[config.mk]
export PLATFORM = ihp-sg13g2
export DESIGN_NAME = mem_port_arbiter
export DESIGN_NICKNAME = d
export VERILOG_FILES = /design/src/rtl/mem_port_arbiter.sv
export SDC_FILE = /design/constraint.sdc
export NUM_CORES = 1
export LEC_CHECK = 0
export BUFFER_PORTS_ARGS = -buffer_cell sg13g2_buf_2
export CORE_UTILIZATION = 43
export CTS_BUF_LIST = sg13g2_buf_8
export CTS_CLUSTER_SIZE = 4
export DETAILED_ROUTE_END_ITERATION = 10
export PLACE_DENSITY = 0.8
export SYNTH_ARGS = -nofsm -noshare
export SYNTH_HDL_FRONTEND = slang
export SYNTH_SLANG_ARGS = --single-unit
[constraint.sdc]
create_clock -name clk -period 1.05 [get_ports clk]
set_clock_uncertainty 0.1 [all_clocks]
set_input_delay 0.0525 -clock clk [delete_from_list [all_inputs] [get_ports clk]]
set_output_delay 0.0525 -clock clk [all_outputs]
set_load 0.01 [all_outputs]
[src/rtl/mem_port_arbiter.sv]
// -----------------------------------------------------------------------------
// mem_port_arbiter
//
// Shares one single-port unified memory between the instruction-fetch port and
// the data load/store port. Each access is an ISSUE cycle (memory command),
// followed by a fixed-latency WAIT, and ends with a one-cycle response to the
// port that owns the access. The next access can be arbitrated on the response
// edge, so back-to-back accesses run at one per MEM_LAT + 1 cycles.
//
// Configuration macro:
//   MEM_ARB_RR_EN  defined   : round-robin on a tie, using a last_owner flop.
//                  undefined : fixed priority, data wins over fetch.
//
// Parameters:
//   ADDR_W   address width of all ports
//   DATA_W   data width; byte-enable width is DATA_W/8
//   MEM_LAT  cycles from the memory command to valid m_rdata (>= 1)
//
// Ports:
//   clk, rst                 clock, synchronous active-high reset
//   i_req/i_addr             fetch request (held until i_gnt)
//   i_gnt/i_rvalid/i_rdata   fetch grant pulse, response pulse, read data
//   d_req/d_we/d_be/d_addr/d_wdata   data request (held until d_gnt)
//   d_gnt/d_rvalid/d_rdata   data grant pulse, response/write-ack, load data
//   m_en/m_we/m_be/m_addr/m_wdata    memory command (m_en only in ISSUE)
//   m_rdata                  memory read data, valid MEM_LAT cycles after m_en
//   busy                     high whenever the arbiter is not IDLE
// -----------------------------------------------------------------------------
module mem_port_arbiter #(
  parameter int unsigned ADDR_W  = 32,
  parameter int unsigned DATA_W  = 32,
  parameter int unsigned MEM_LAT = 2
) (
  input  logic                  clk,
  input  logic                  rst,
  // fetch port
  input  logic                  i_req,
  input  logic [ADDR_W-1:0]     i_addr,
  output logic                  i_gnt,
  output logic                  i_rvalid,
  output logic [DATA_W-1:0]     i_rdata,
  // data port
  input  logic                  d_req,
  input  logic                  d_we,
  input  logic [DATA_W/8-1:0]   d_be,
  input  logic [ADDR_W-1:0]     d_addr,
  input  logic [DATA_W-1:0]     d_wdata,
  output logic                  d_gnt,
  output logic                  d_rvalid,
  output logic [DATA_W-1:0]     d_rdata,
  // memory macro
  output logic                  m_en,
  output logic                  m_we,
  output logic [DATA_W/8-1:0]   m_be,
  output logic [ADDR_W-1:0]     m_addr,
  output logic [DATA_W-1:0]     m_wdata,
  input  logic [DATA_W-1:0]     m_rdata,
  // status
  output logic                  busy
);

  localparam int unsigned BE_W  = DATA_W / 8;
  localparam int unsigned CNT_W = $clog2(MEM_LAT + 1);

  localparam logic OWN_FETCH = 1'b0;
  localparam logic OWN_DATA  = 1'b1;

  typedef enum logic [1:0] {
    ST_IDLE  = 2'd0,
    ST_ISSUE = 2'd1,
    ST_WAIT  = 2'd2
  } state_e;

  state_e             state_q, state_d;
  logic               owner_q, owner_d;
  logic [CNT_W-1:0]   lat_cnt_q, lat_cnt_d;

  logic               m_en_q, m_en_d;
  logic               m_we_q, m_we_d;
  logic [BE_W-1:0]    m_be_q, m_be_d;
  logic [ADDR_W-1:0]  m_addr_q, m_addr_d;
  logic [DATA_W-1:0]  m_wdata_q, m_wdata_d;
  logic               i_gnt_q, i_gnt_d;
  logic               d_gnt_q, d_gnt_d;
  logic               i_rvalid_q, i_rvalid_d;
  logic               d_rvalid_q, d_rvalid_d;
  logic               busy_q, busy_d;

  logic               any_req;
  logic               resp_cyc;
  logic               arb_fire;
  logic               win_data;
  logic               rsp_next;

  assign any_req  = i_req | d_req;
  // Final WAIT cycle: memory data is valid and the next access may be arbitrated.
  assign resp_cyc = (state_q == ST_WAIT) && (lat_cnt_q == CNT_W'(1));

  // Winner selection (1 = data port)
`ifdef MEM_ARB_RR_EN
  logic last_owner_q;

  always_comb begin : winner_rr
    win_data = d_req;
    if (d_req && i_req) begin
      win_data = (last_owner_q == OWN_FETCH);
    end
  end

  // Owner of the most recent ISSUE, used to break the next tie.
  always_ff @(posedge clk) begin : last_owner_reg
    if (rst) begin
      last_owner_q <= OWN_FETCH;
    end else if (arb_fire) begin
      last_owner_q <= win_data;
    end
  end
`else
  assign win_data = d_req;
`endif

  // State register
  always_ff @(posedge clk) begin : state_reg
    if (rst) begin
      state_q <= ST_IDLE;
    end else begin
      state_q <= state_d;
    end
  end

  // Next-state logic; arb_fire marks an arbitration edge
  always_comb begin : next_state
    state_d  = state_q;
    arb_fire = 1'b0;
    unique case (state_q)
      ST_IDLE: begin
        if (any_req) begin
          state_d  = ST_ISSUE;
          arb_fire = 1'b1;
        end
      end
      ST_ISSUE: begin
        state_d = ST_WAIT;
      end
      ST_WAIT: begin
        if (resp_cyc) begin
          if (any_req) begin
            state_d  = ST_ISSUE;
            arb_fire = 1'b1;
          end else begin
            state_d = ST_IDLE;
          end
        end
      end
      default: begin
        state_d = ST_IDLE;
      end
    endcase
  end

  // Output logic: next values of the registered outputs and datapath
  always_comb begin : output_next
    owner_d   = owner_q;
    lat_cnt_d = lat_cnt_q;
    m_we_d    = m_we_q;
    m_be_d    = m_be_q;
    m_addr_d  = m_addr_q;
    m_wdata_d = m_wdata_q;

    // Command fields are captured on the arbitration edge and held afterwards.
    if (arb_fire) begin
      owner_d = win_data;
      if (win_data) begin
        m_we_d    = d_we;
        m_be_d    = d_be;
        m_addr_d  = d_addr;
        m_wdata_d = d_wdata;
      end else begin
        m_we_d    = 1'b0;
        m_be_d    = {BE_W{1'b1}};
        m_addr_d  = i_addr;
        m_wdata_d = {DATA_W{1'b0}};
      end
    end

    if (state_q == ST_ISSUE) begin
      lat_cnt_d = CNT_W'(MEM_LAT);
    end else if (state_q == ST_WAIT) begin
      lat_cnt_d = lat_cnt_q - CNT_W'(1);
    end

    // Pulses are registered, so decode them from the state being entered.
    rsp_next   = (state_d == ST_WAIT) && (lat_cnt_d == CNT_W'(1));
    m_en_d     = (state_d == ST_ISSUE);
    i_gnt_d    = m_en_d && (owner_d == OWN_FETCH);
    d_gnt_d    = m_en_d && (owner_d == OWN_DATA);
    i_rvalid_d = rsp_next && (owner_d == OWN_FETCH);
    d_rvalid_d = rsp_next && (owner_d == OWN_DATA);
    busy_d     = (state_d != ST_IDLE);
  end

  // Datapath and output registers
  always_ff @(posedge clk) begin : out_regs
    if (rst) begin
      owner_q    <= OWN_FETCH;
      lat_cnt_q  <= '0;
      m_en_q     <= 1'b0;
      m_we_q     <= 1'b0;
      m_be_q     <= '0;
      m_addr_q   <= '0;
      m_wdata_q  <= '0;
      i_gnt_q    <= 1'b0;
      d_gnt_q    <= 1'b0;
      i_rvalid_q <= 1'b0;
      d_rvalid_q <= 1'b0;
      busy_q     <= 1'b0;
    end else begin
      owner_q    <= owner_d;
      lat_cnt_q  <= lat_cnt_d;
      m_en_q     <= m_en_d;
      m_we_q     <= m_we_d;
      m_be_q     <= m_be_d;
      m_addr_q   <= m_addr_d;
      m_wdata_q  <= m_wdata_d;
      i_gnt_q    <= i_gnt_d;
      d_gnt_q    <= d_gnt_d;
      i_rvalid_q <= i_rvalid_d;
      d_rvalid_q <= d_rvalid_d;
      busy_q     <= busy_d;
    end
  end

  assign m_en     = m_en_q;
  assign m_we     = m_we_q;
  assign m_be     = m_be_q;
  assign m_addr   = m_addr_q;
  assign m_wdata  = m_wdata_q;
  assign i_gnt    = i_gnt_q;
  assign d_gnt    = d_gnt_q;
  assign i_rvalid = i_rvalid_q;
  assign d_rvalid = d_rvalid_q;
  assign busy     = busy_q;

  // Read data is only passed through in the owner's response cycle; a store
  // response is a pure acknowledge and returns zero.
  assign i_rdata = i_rvalid_q ? m_rdata : {DATA_W{1'b0}};
  assign d_rdata = (d_rvalid_q && !m_we_q) ? m_rdata : {DATA_W{1'b0}};

endmodule

==> run summary, run 1 <==
proportion of layout cells with a drive suffix above 1 -> 44.7%
syn avg cell area -> 16.4 µm²
YS warnings -> 1
total of max-cap violations -> 0
vias after detailed routing -> 4791
Crit-path slowest cell -> buf_4
final instance area -> 13700 µm²
Final ANT Viol Nets -> 0
pin count of the biggest net entering global routing -> 17
achievable frequency -> 830 MHz
synthesized area -> 8120 µm²
P_leak -> 401 nW
CTS tree -> built
Clock Latency Late Sink -> 0.23 ns
Hold Crit Class -> input pin to flip-flop
placed cells -> 889
clock sinks -> 79
post-synthesis cell count -> 494
FF-to-FF path depth -> 7
multi-input logic area -> 3670 µm²
drc violations -> 0
drt wl/cell -> 25.5 µm
drt initial violations -> 231
# setup viols final -> 71
Clock transition at path regs -> 0.03 ns
final hold vios -> 0
delay-heaviest family, CP -> buffers and inverters
num rows -> 35
Critical Path Source Type -> flip-flop
top-area cell type share of the netlist area -> 47.7%
IO Port Bufs -> 275
Core Util, Final -> 75.5%
Final Power -> 8.72 mW
GRT Overall Usage -> 10.6%
crit path max fanout -> 8
Arrival @ worst endpoint -> 1.21 ns
DP HPWL -> 18.9 mm
global-route wire length before repair -> 35.7 mm
CTS buffer count -> 17
gr ovfl total -> 0
setup repair after global routing missed its margin -> yes
Vias per Instance -> 4.93
# diodes -> 0
critical path class -> flip-flop to flip-flop
die area -> 29700 µm²
Slew Limit Fails -> 0
starting density of the core -> 44.8%
Post-DP Area -> 11500 µm²
max-fanout violation count -> 1
final worst slack -> -0.154 ns
synth top area cells -> dfrbpq_1 48%, and2_1 14%, nor3_2 7.4%, a21o_1 5.2%, nor2_1 4.0%
Tapcell Cnt -> 0
Root Buffer Master -> buf_8
NetSw -> 1.85 mW
Logic pwr share -> 23.5%
clock share of power -> 23.8%
sequential share of the synthesized area -> 47.7%
PD cells -> 638 nW/µm²
Fin Hold WS -> 0.0128 ns
worst slew pin tran -> 0.262 ns
synth-to-layout area growth -> 68.4%
area of the core -> 18100 µm²
Sw Share -> 21.3%
vias in the first global route -> 4974
Crit path depth -> 7
initial antenna violation count -> 0
crit path cell chain -> nand2b_1 > a221oi_1 > buf_4 > buf_8 > buf_16 > nor3_2 > a21o_1
area leader, netlist -> dfrbpq_1
CP Buf/Inv Count -> 3
Reg power frac -> 52.7%
final wirelength -> 24.8 mm
fin crit share -> 115%
Post-synth top flop -> dfrbpq_1
most frequent cells after synthesis -> 129 x and2_1, 79 x dfrbpq_1, 45 x nor2_1
relative slew slack -> 89.6%
status -> finished, violations left
Post-Place Worst Slack -> -0.119 ns
CP required -> 1.06 ns
Die W -> 172 µm
Crit. End Element -> flip-flop
1st-pass router iterations -> 4
Placer Congestion -> 0.562
CTS H-tree depth -> 4
Finished Layout Cells -> 972
failing checks -> fanout limit, setup timing
Max clock buf depth -> 2
worst vdd rail ir drop -> 8060 µV
number of placed I/O pins -> 276
Filler cells -> 829
hold path depth -> 4
peak per-stage delay on the critical path -> 0.20 ns
setup_tns -> -7.47 ns
unique cell type count in the Yosys netlist -> 26
# nets final -> 1096
Seq cells post-synth -> 79
Die Ht -> 172 µm
Reg area -> 3870 µm²
most numerous cell in the Yosys netlist -> and2_1
Int Pwr -> 6.86 mW
min Tclk post-route -> 1.20 ns
## path summary, 6_finish.rpt
path	slack, ns	from	to
setup / recovery	-0.15	lat_cnt_q[1]	m_wdata[31]
hold / removal	0.01	i_addr[17]	m_addr[17]
setup reg to reg	-0.15	lat_cnt_q[1]	m_wdata[31]
hold reg to reg	0.21	m_addr[1]	m_addr[1]
## power by group through the flow
stage | Clock, mW | Combinational (mW) | Sequential (mW)
floorplan | 0 | 0.840 | 4.65
global placement | 0 | 1.46 | 4.61
detailed placement | 0 | 1.51 | 4.61
CTS | 2.13 | 1.91 | 4.58
global route | 2.25 | 2.19 | 4.61
finish | 2.07 | 2.05 | 4.59
## layout make-up
cell class | count | share of cell area, %
clock inverter | 15 | 0.597
tie | 79 | 4.20
multi-input combinational | 333 | 26.9
timing repair buffer | 410 | 35.4
inverter | 39 | 1.59
clock buffer | 17 | 2.93
sequential | 79 | 28.3
## state kept, by name, indices dropped and copies added (netlist names)
register   cells
i_rvalid       1
owner_q        1
m_wdata       32
m_addr        32
m_be           4
state_q        2
m_we           1
busy           1
i_gnt          1
lat_cnt_q      2
d_gnt          1
d_rvalid       1
## routing by layer
metal / track usage (%) / wire (µm) / up-vias
Metal5: 0 / 0 / -
Metal4: 0.368 / 516 / 2
Metal3: 14.8 / 9860 / 96
Metal2: 28.8 / 14400 / 2176
Metal1: - / - / 2517
## worst register-to-register path, stage by stage, from the launching register on
cell	delay, ns
dfrbpq_2	0.18
nand2b_1	0.09
a221oi_1	0.18
buf_4	0.20
buf_8	0.10
buf_16	0.07
nor3_2	0.04
a21o_1	0.13
## placed cells by master, fill, tap and decap left out
cell	count
a21o_1	33
a21oi_1	34
a221oi_1	2
a22oi_1	1
and2_1	129
buf_1	50
buf_16	19
buf_2	284
buf_4	2
buf_8	33
dfrbpq_1	77
dfrbpq_2	2
dlygate4sd3_1	39
inv_1	53
inv_4	1
mux2_1	1
nand2_1	3
nand2b_1	1
nor2_1	23
nor2_2	22
nor2b_1	3
nor2b_2	2
nor3_1	4
nor3_2	68
nor4_2	1
o21ai_1	4
or2_1	1
tiehi	79
xnor2_1	1
## kinds of logic after synthesis
kind of cell | synth area share, %
compound gates | 9.90
xor+xnor | 0.179
simple gates | 31.0
flops | 47.7
buf+inv | 10.9
mux | 0.224
other cells | 0.0894
## repair_timing
item | 4_1_cts | 5_1_grt
hold buffers | 39 | 0
endpoints found under the setup margin | 102 | 128
setup buffers | 11 | 8
endpoints found under the hold margin | 38 | 0
cloned | 0 | 0
pin swaps | 33 | 51
resized for setup | 67 | 45
Note: power is estimated with default switching activity, not from simulation.
==> inputs of run 2 (changes only) <==
--- a/config.mk
+++ b/config.mk
@@ -11,6 +11,7 @@
 export CTS_CLUSTER_SIZE = 4
 export DETAILED_ROUTE_END_ITERATION = 10
 export PLACE_DENSITY = 0.8
+export REMOVE_ABC_BUFFERS = 1
 export SYNTH_ARGS = -nofsm -noshare
 export SYNTH_HDL_FRONTEND = slang
 export SYNTH_SLANG_ARGS = --single-unit
==> run 2 against run 1 <==
Effect of this change:
- core utilization is 1.3 points lower
- register-to-register slack hardly changed
- non-clock buffer count is 1 lower
- the run still ends with fanout limit, setup timing unresolved
- sequential power hardly changed
- flip-flop and latch count stayed put
- final cell count is 1.5% lower
- design area is 1.7% lower
- die area stayed put
- combinational power hardly changed
- critical path depth stayed put
- power is 1.4% lower
==> run summary, run 2 (same netlist as run 1, synthesis figures left out) <==
Vias per Instance -> 4.98 (was 4.93)
most used cell, CP -> buf_16
gr ovfl total -> 0 (unchanged)
hold path depth -> 4 (unchanged)
Post-Place Worst Slack -> -0.163 ns (was -0.119 ns)
Metal3 WL -> 11.3 mm (was 9.86 mm)
# diodes -> 0 (unchanged)
reg2reg start -> lat_cnt_q[1] (unchanged)
Critical Path Source Type -> flip-flop (unchanged)
number of placed I/O pins -> 276 (unchanged)
Slew Limit Fails -> 0 (unchanged)
relative slew slack -> 92.0% (was 89.6%)
worst vdd rail ir drop -> 6630 µV (was 8060 µV)
# setup viols final -> 71 (unchanged)
final worst slack -> -0.166 ns (was -0.154 ns)
CP required -> 1.05 ns (was 1.06 ns)
delay-heaviest family, CP -> buffers and inverters (unchanged)
NetSw -> 1.79 mW (was 1.85 mW)
failing checks -> fanout limit, setup timing (unchanged)
DP HPWL -> 19.2 mm (was 18.9 mm)
Logic pwr share -> 23.5% (about the same)
area of the core -> 18100 µm² (unchanged)
Filler cells -> 794 (was 829)
proportion of layout cells with a drive suffix above 1 -> 44.1% (was 44.7%)
PD cells -> 640 nW/µm² (was 638 nW/µm²)
Final ANT Viol Nets -> 0 (unchanged)
drt initial violations -> 224 (was 231)
Tapcell Cnt -> 0 (unchanged)
vias after detailed routing -> 4767 (was 4791)
crit path cell chain -> nand2b_1 > a221oi_1 > buf_4 > buf_16 > buf_16 > nor3_2 > a21o_1 (was nand2b_1 > a221oi_1 > buf_4 > buf_8 > buf_16 > nor3_2 > a21o_1)
wire length on Metal4 -> 549 µm (was 516 µm)
Hold Path End -> m_addr[5] (was m_addr[17])
achievable frequency -> 823 MHz (was 830 MHz)
Max clock buf depth -> 2 (unchanged)
CTS tree -> built (unchanged)
Placer Congestion -> 0.595 (was 0.562)
hold path start -> i_addr[5] (was i_addr[17])
Clock Latency Late Sink -> 0.22 ns (was 0.23 ns)
Crit. End Element -> flip-flop (unchanged)
clock sinks -> 79 (unchanged)
1st-pass router iterations -> 4 (unchanged)
Clock transition at path regs -> 0.03 ns (about the same)
worst slew pin tran -> 0.200 ns (was 0.262 ns)
min Tclk post-route -> 1.22 ns (was 1.20 ns)
FF-to-FF path depth -> 7 (unchanged)
drt wl/cell -> 26.1 µm (was 25.5 µm)
Sw Share -> 20.8% (was 21.3%)
CTS buffer count -> 17 (unchanged)
status -> finished, violations left (unchanged)
Hold Crit Class -> input pin to flip-flop (unchanged)
setup slack, reg-to-reg -> -0.17 ns (was -0.15 ns)
Root Buffer Master -> buf_8 (unchanged)
most frequent cells in the layout -> 288 x buf_2, 128 x and2_1, 79 x dfrbpq_1, 79 x tiehi, 52 x nor3_2 (was 284 x buf_2, 129 x and2_1, 79 x tiehi)
fin crit share -> 116% (was 115%)
total of max-cap violations -> 0 (unchanged)
# nets final -> 1095 (was 1096)
Int Pwr -> 6.81 mW (was 6.86 mW)
Die Ht -> 172 µm (unchanged)
multi-input logic area -> 3540 µm² (was 3670 µm²)
WL Metal2 -> 13.1 mm (was 14.4 mm)
max-fanout violation count -> 1 (unchanged)
P_leak -> 424 nW (was 401 nW)
num rows -> 35 (unchanged)
final wirelength -> 25.0 mm (was 24.8 mm)
Reg power frac -> 53.5% (was 52.7%)
setup repair after global routing missed its margin -> yes (unchanged)
initial antenna violation count -> 0 (unchanged)
drc violations -> 0 (unchanged)
clock share of power -> 23.0% (was 23.8%)
Fin Hold WS -> 0.0124 ns (was 0.0128 ns)
die area -> 29700 µm² (unchanged)
final hold vios -> 0 (unchanged)
peak per-stage delay on the critical path -> 0.20 ns (about the same)
Crit-path slowest cell -> a221oi_1 (was buf_4)
CTS H-tree depth -> 4 (unchanged)
critical path class -> flip-flop to flip-flop (unchanged)
Reg area -> 3870 µm² (about the same)
Reg-to-Reg End -> m_wdata[15] (was m_wdata[31])
CP Buf/Inv Count -> 3 (unchanged)
starting density of the core -> 44.8% (unchanged)
pin count of the biggest net entering global routing -> 17 (unchanged)
vias in the first global route -> 4854 (was 4974)
GRT Overall Usage -> 10.6% (unchanged)
Die W -> 172 µm (unchanged)
IO Port Bufs -> 275 (unchanged)
global-route wire length before repair -> 35.3 mm (was 35.7 mm)
crit path max fanout -> 7 (was 8)
synth-to-layout area growth -> 65.5% (was 68.4%)
Arrival @ worst endpoint -> 1.22 ns (was 1.21 ns)
commonest non-fill, non-tap cell in the layout -> buf_2 (unchanged)
==> run 2: cell count changes in the layout (fill, tap and decap cells not counted), sizes merged <==
cell	change
buf	-3
dlygate4sd3	+2
inv	-14
==> run 2: power by group through the flow <==
stage	Sequential [mW]	Combinational (mW)	Clock [mW]
floorplan	4.66	0.664	0
global placement	4.61	1.42	0
detailed placement	4.62	1.48	0
CTS	4.59	1.82	2.01
global route	4.62	2.16	2.12
finish	4.59	2.02	1.98
==> run 2: routing by layer <==
layer,global-route usage (%),vias up,part of all wire (%)
Metal4,0.0767,2,2.2
Metal1,-,2499,-
Metal5,0,-,0.012
Metal2,26.2,2155,52
Metal3,17.1,111,45
==> run 2: final cells by class <==
type	count	area share (%)
Multi-Input combinational cell	333	26.3
Inverter	39	1.72
Clock buffer	17	2.99
Timing Repair Buffer	409	35.8
Tie cell	79	4.27
Sequential cell	79	28.8
Clock inverter	1	0.0405
==> run 2: worst max-delay path by stage <==
stage	from	end	slack [ns]	depth (start not counted)
floorplan	lat_cnt_q[1]	m_addr[0]	-2.57	4
global route	lat_cnt_q[1]	m_wdata[15]	-0.21	7
CTS	lat_cnt_q[1]	m_wdata[22]	-0.12	7
detailed placement	lat_cnt_q[1]	m_wdata[3]	-0.16	6
global placement	lat_cnt_q[1]	m_wdata[3]	-0.09	6
finish	lat_cnt_q[1]	m_wdata[15]	-0.17	7
==> run 2: stage by stage <==
step	cells	setup TNS (ns)	utilization (%)	area [µm²]	power, mW
after floorplan	530	-181.28	-	8020	5.32
after global placement	882	-4.06	62.9	11400	6.03
after detailed placement	884	-6.31	63.0	11400	6.10
after CTS	954	-6.61	72.0	13000	8.42
after global routing	957	-11.82	74.2	13400	8.90
final	957	-9.28	74.2	13400	8.59
==> run 2: repair_timing <==
| action | 4_1_cts | 5_1_grt |
|---|---|---|
| resized for setup | 59 | 45 |
| setup buffers | 12 | 8 |
| hold endpoints to repair | 41 | 0 |
| pin swaps | 25 | 30 |
| endpoints found under the setup margin | 102 | 112 |
| hold buffers | 41 | 0 |
==> run 2: worst min-delay path, stage by stage <==
cell     delay [ns]
buf_2          0.06
a21oi_1        0.07
and2_1         0.10
nor3_2         0.03
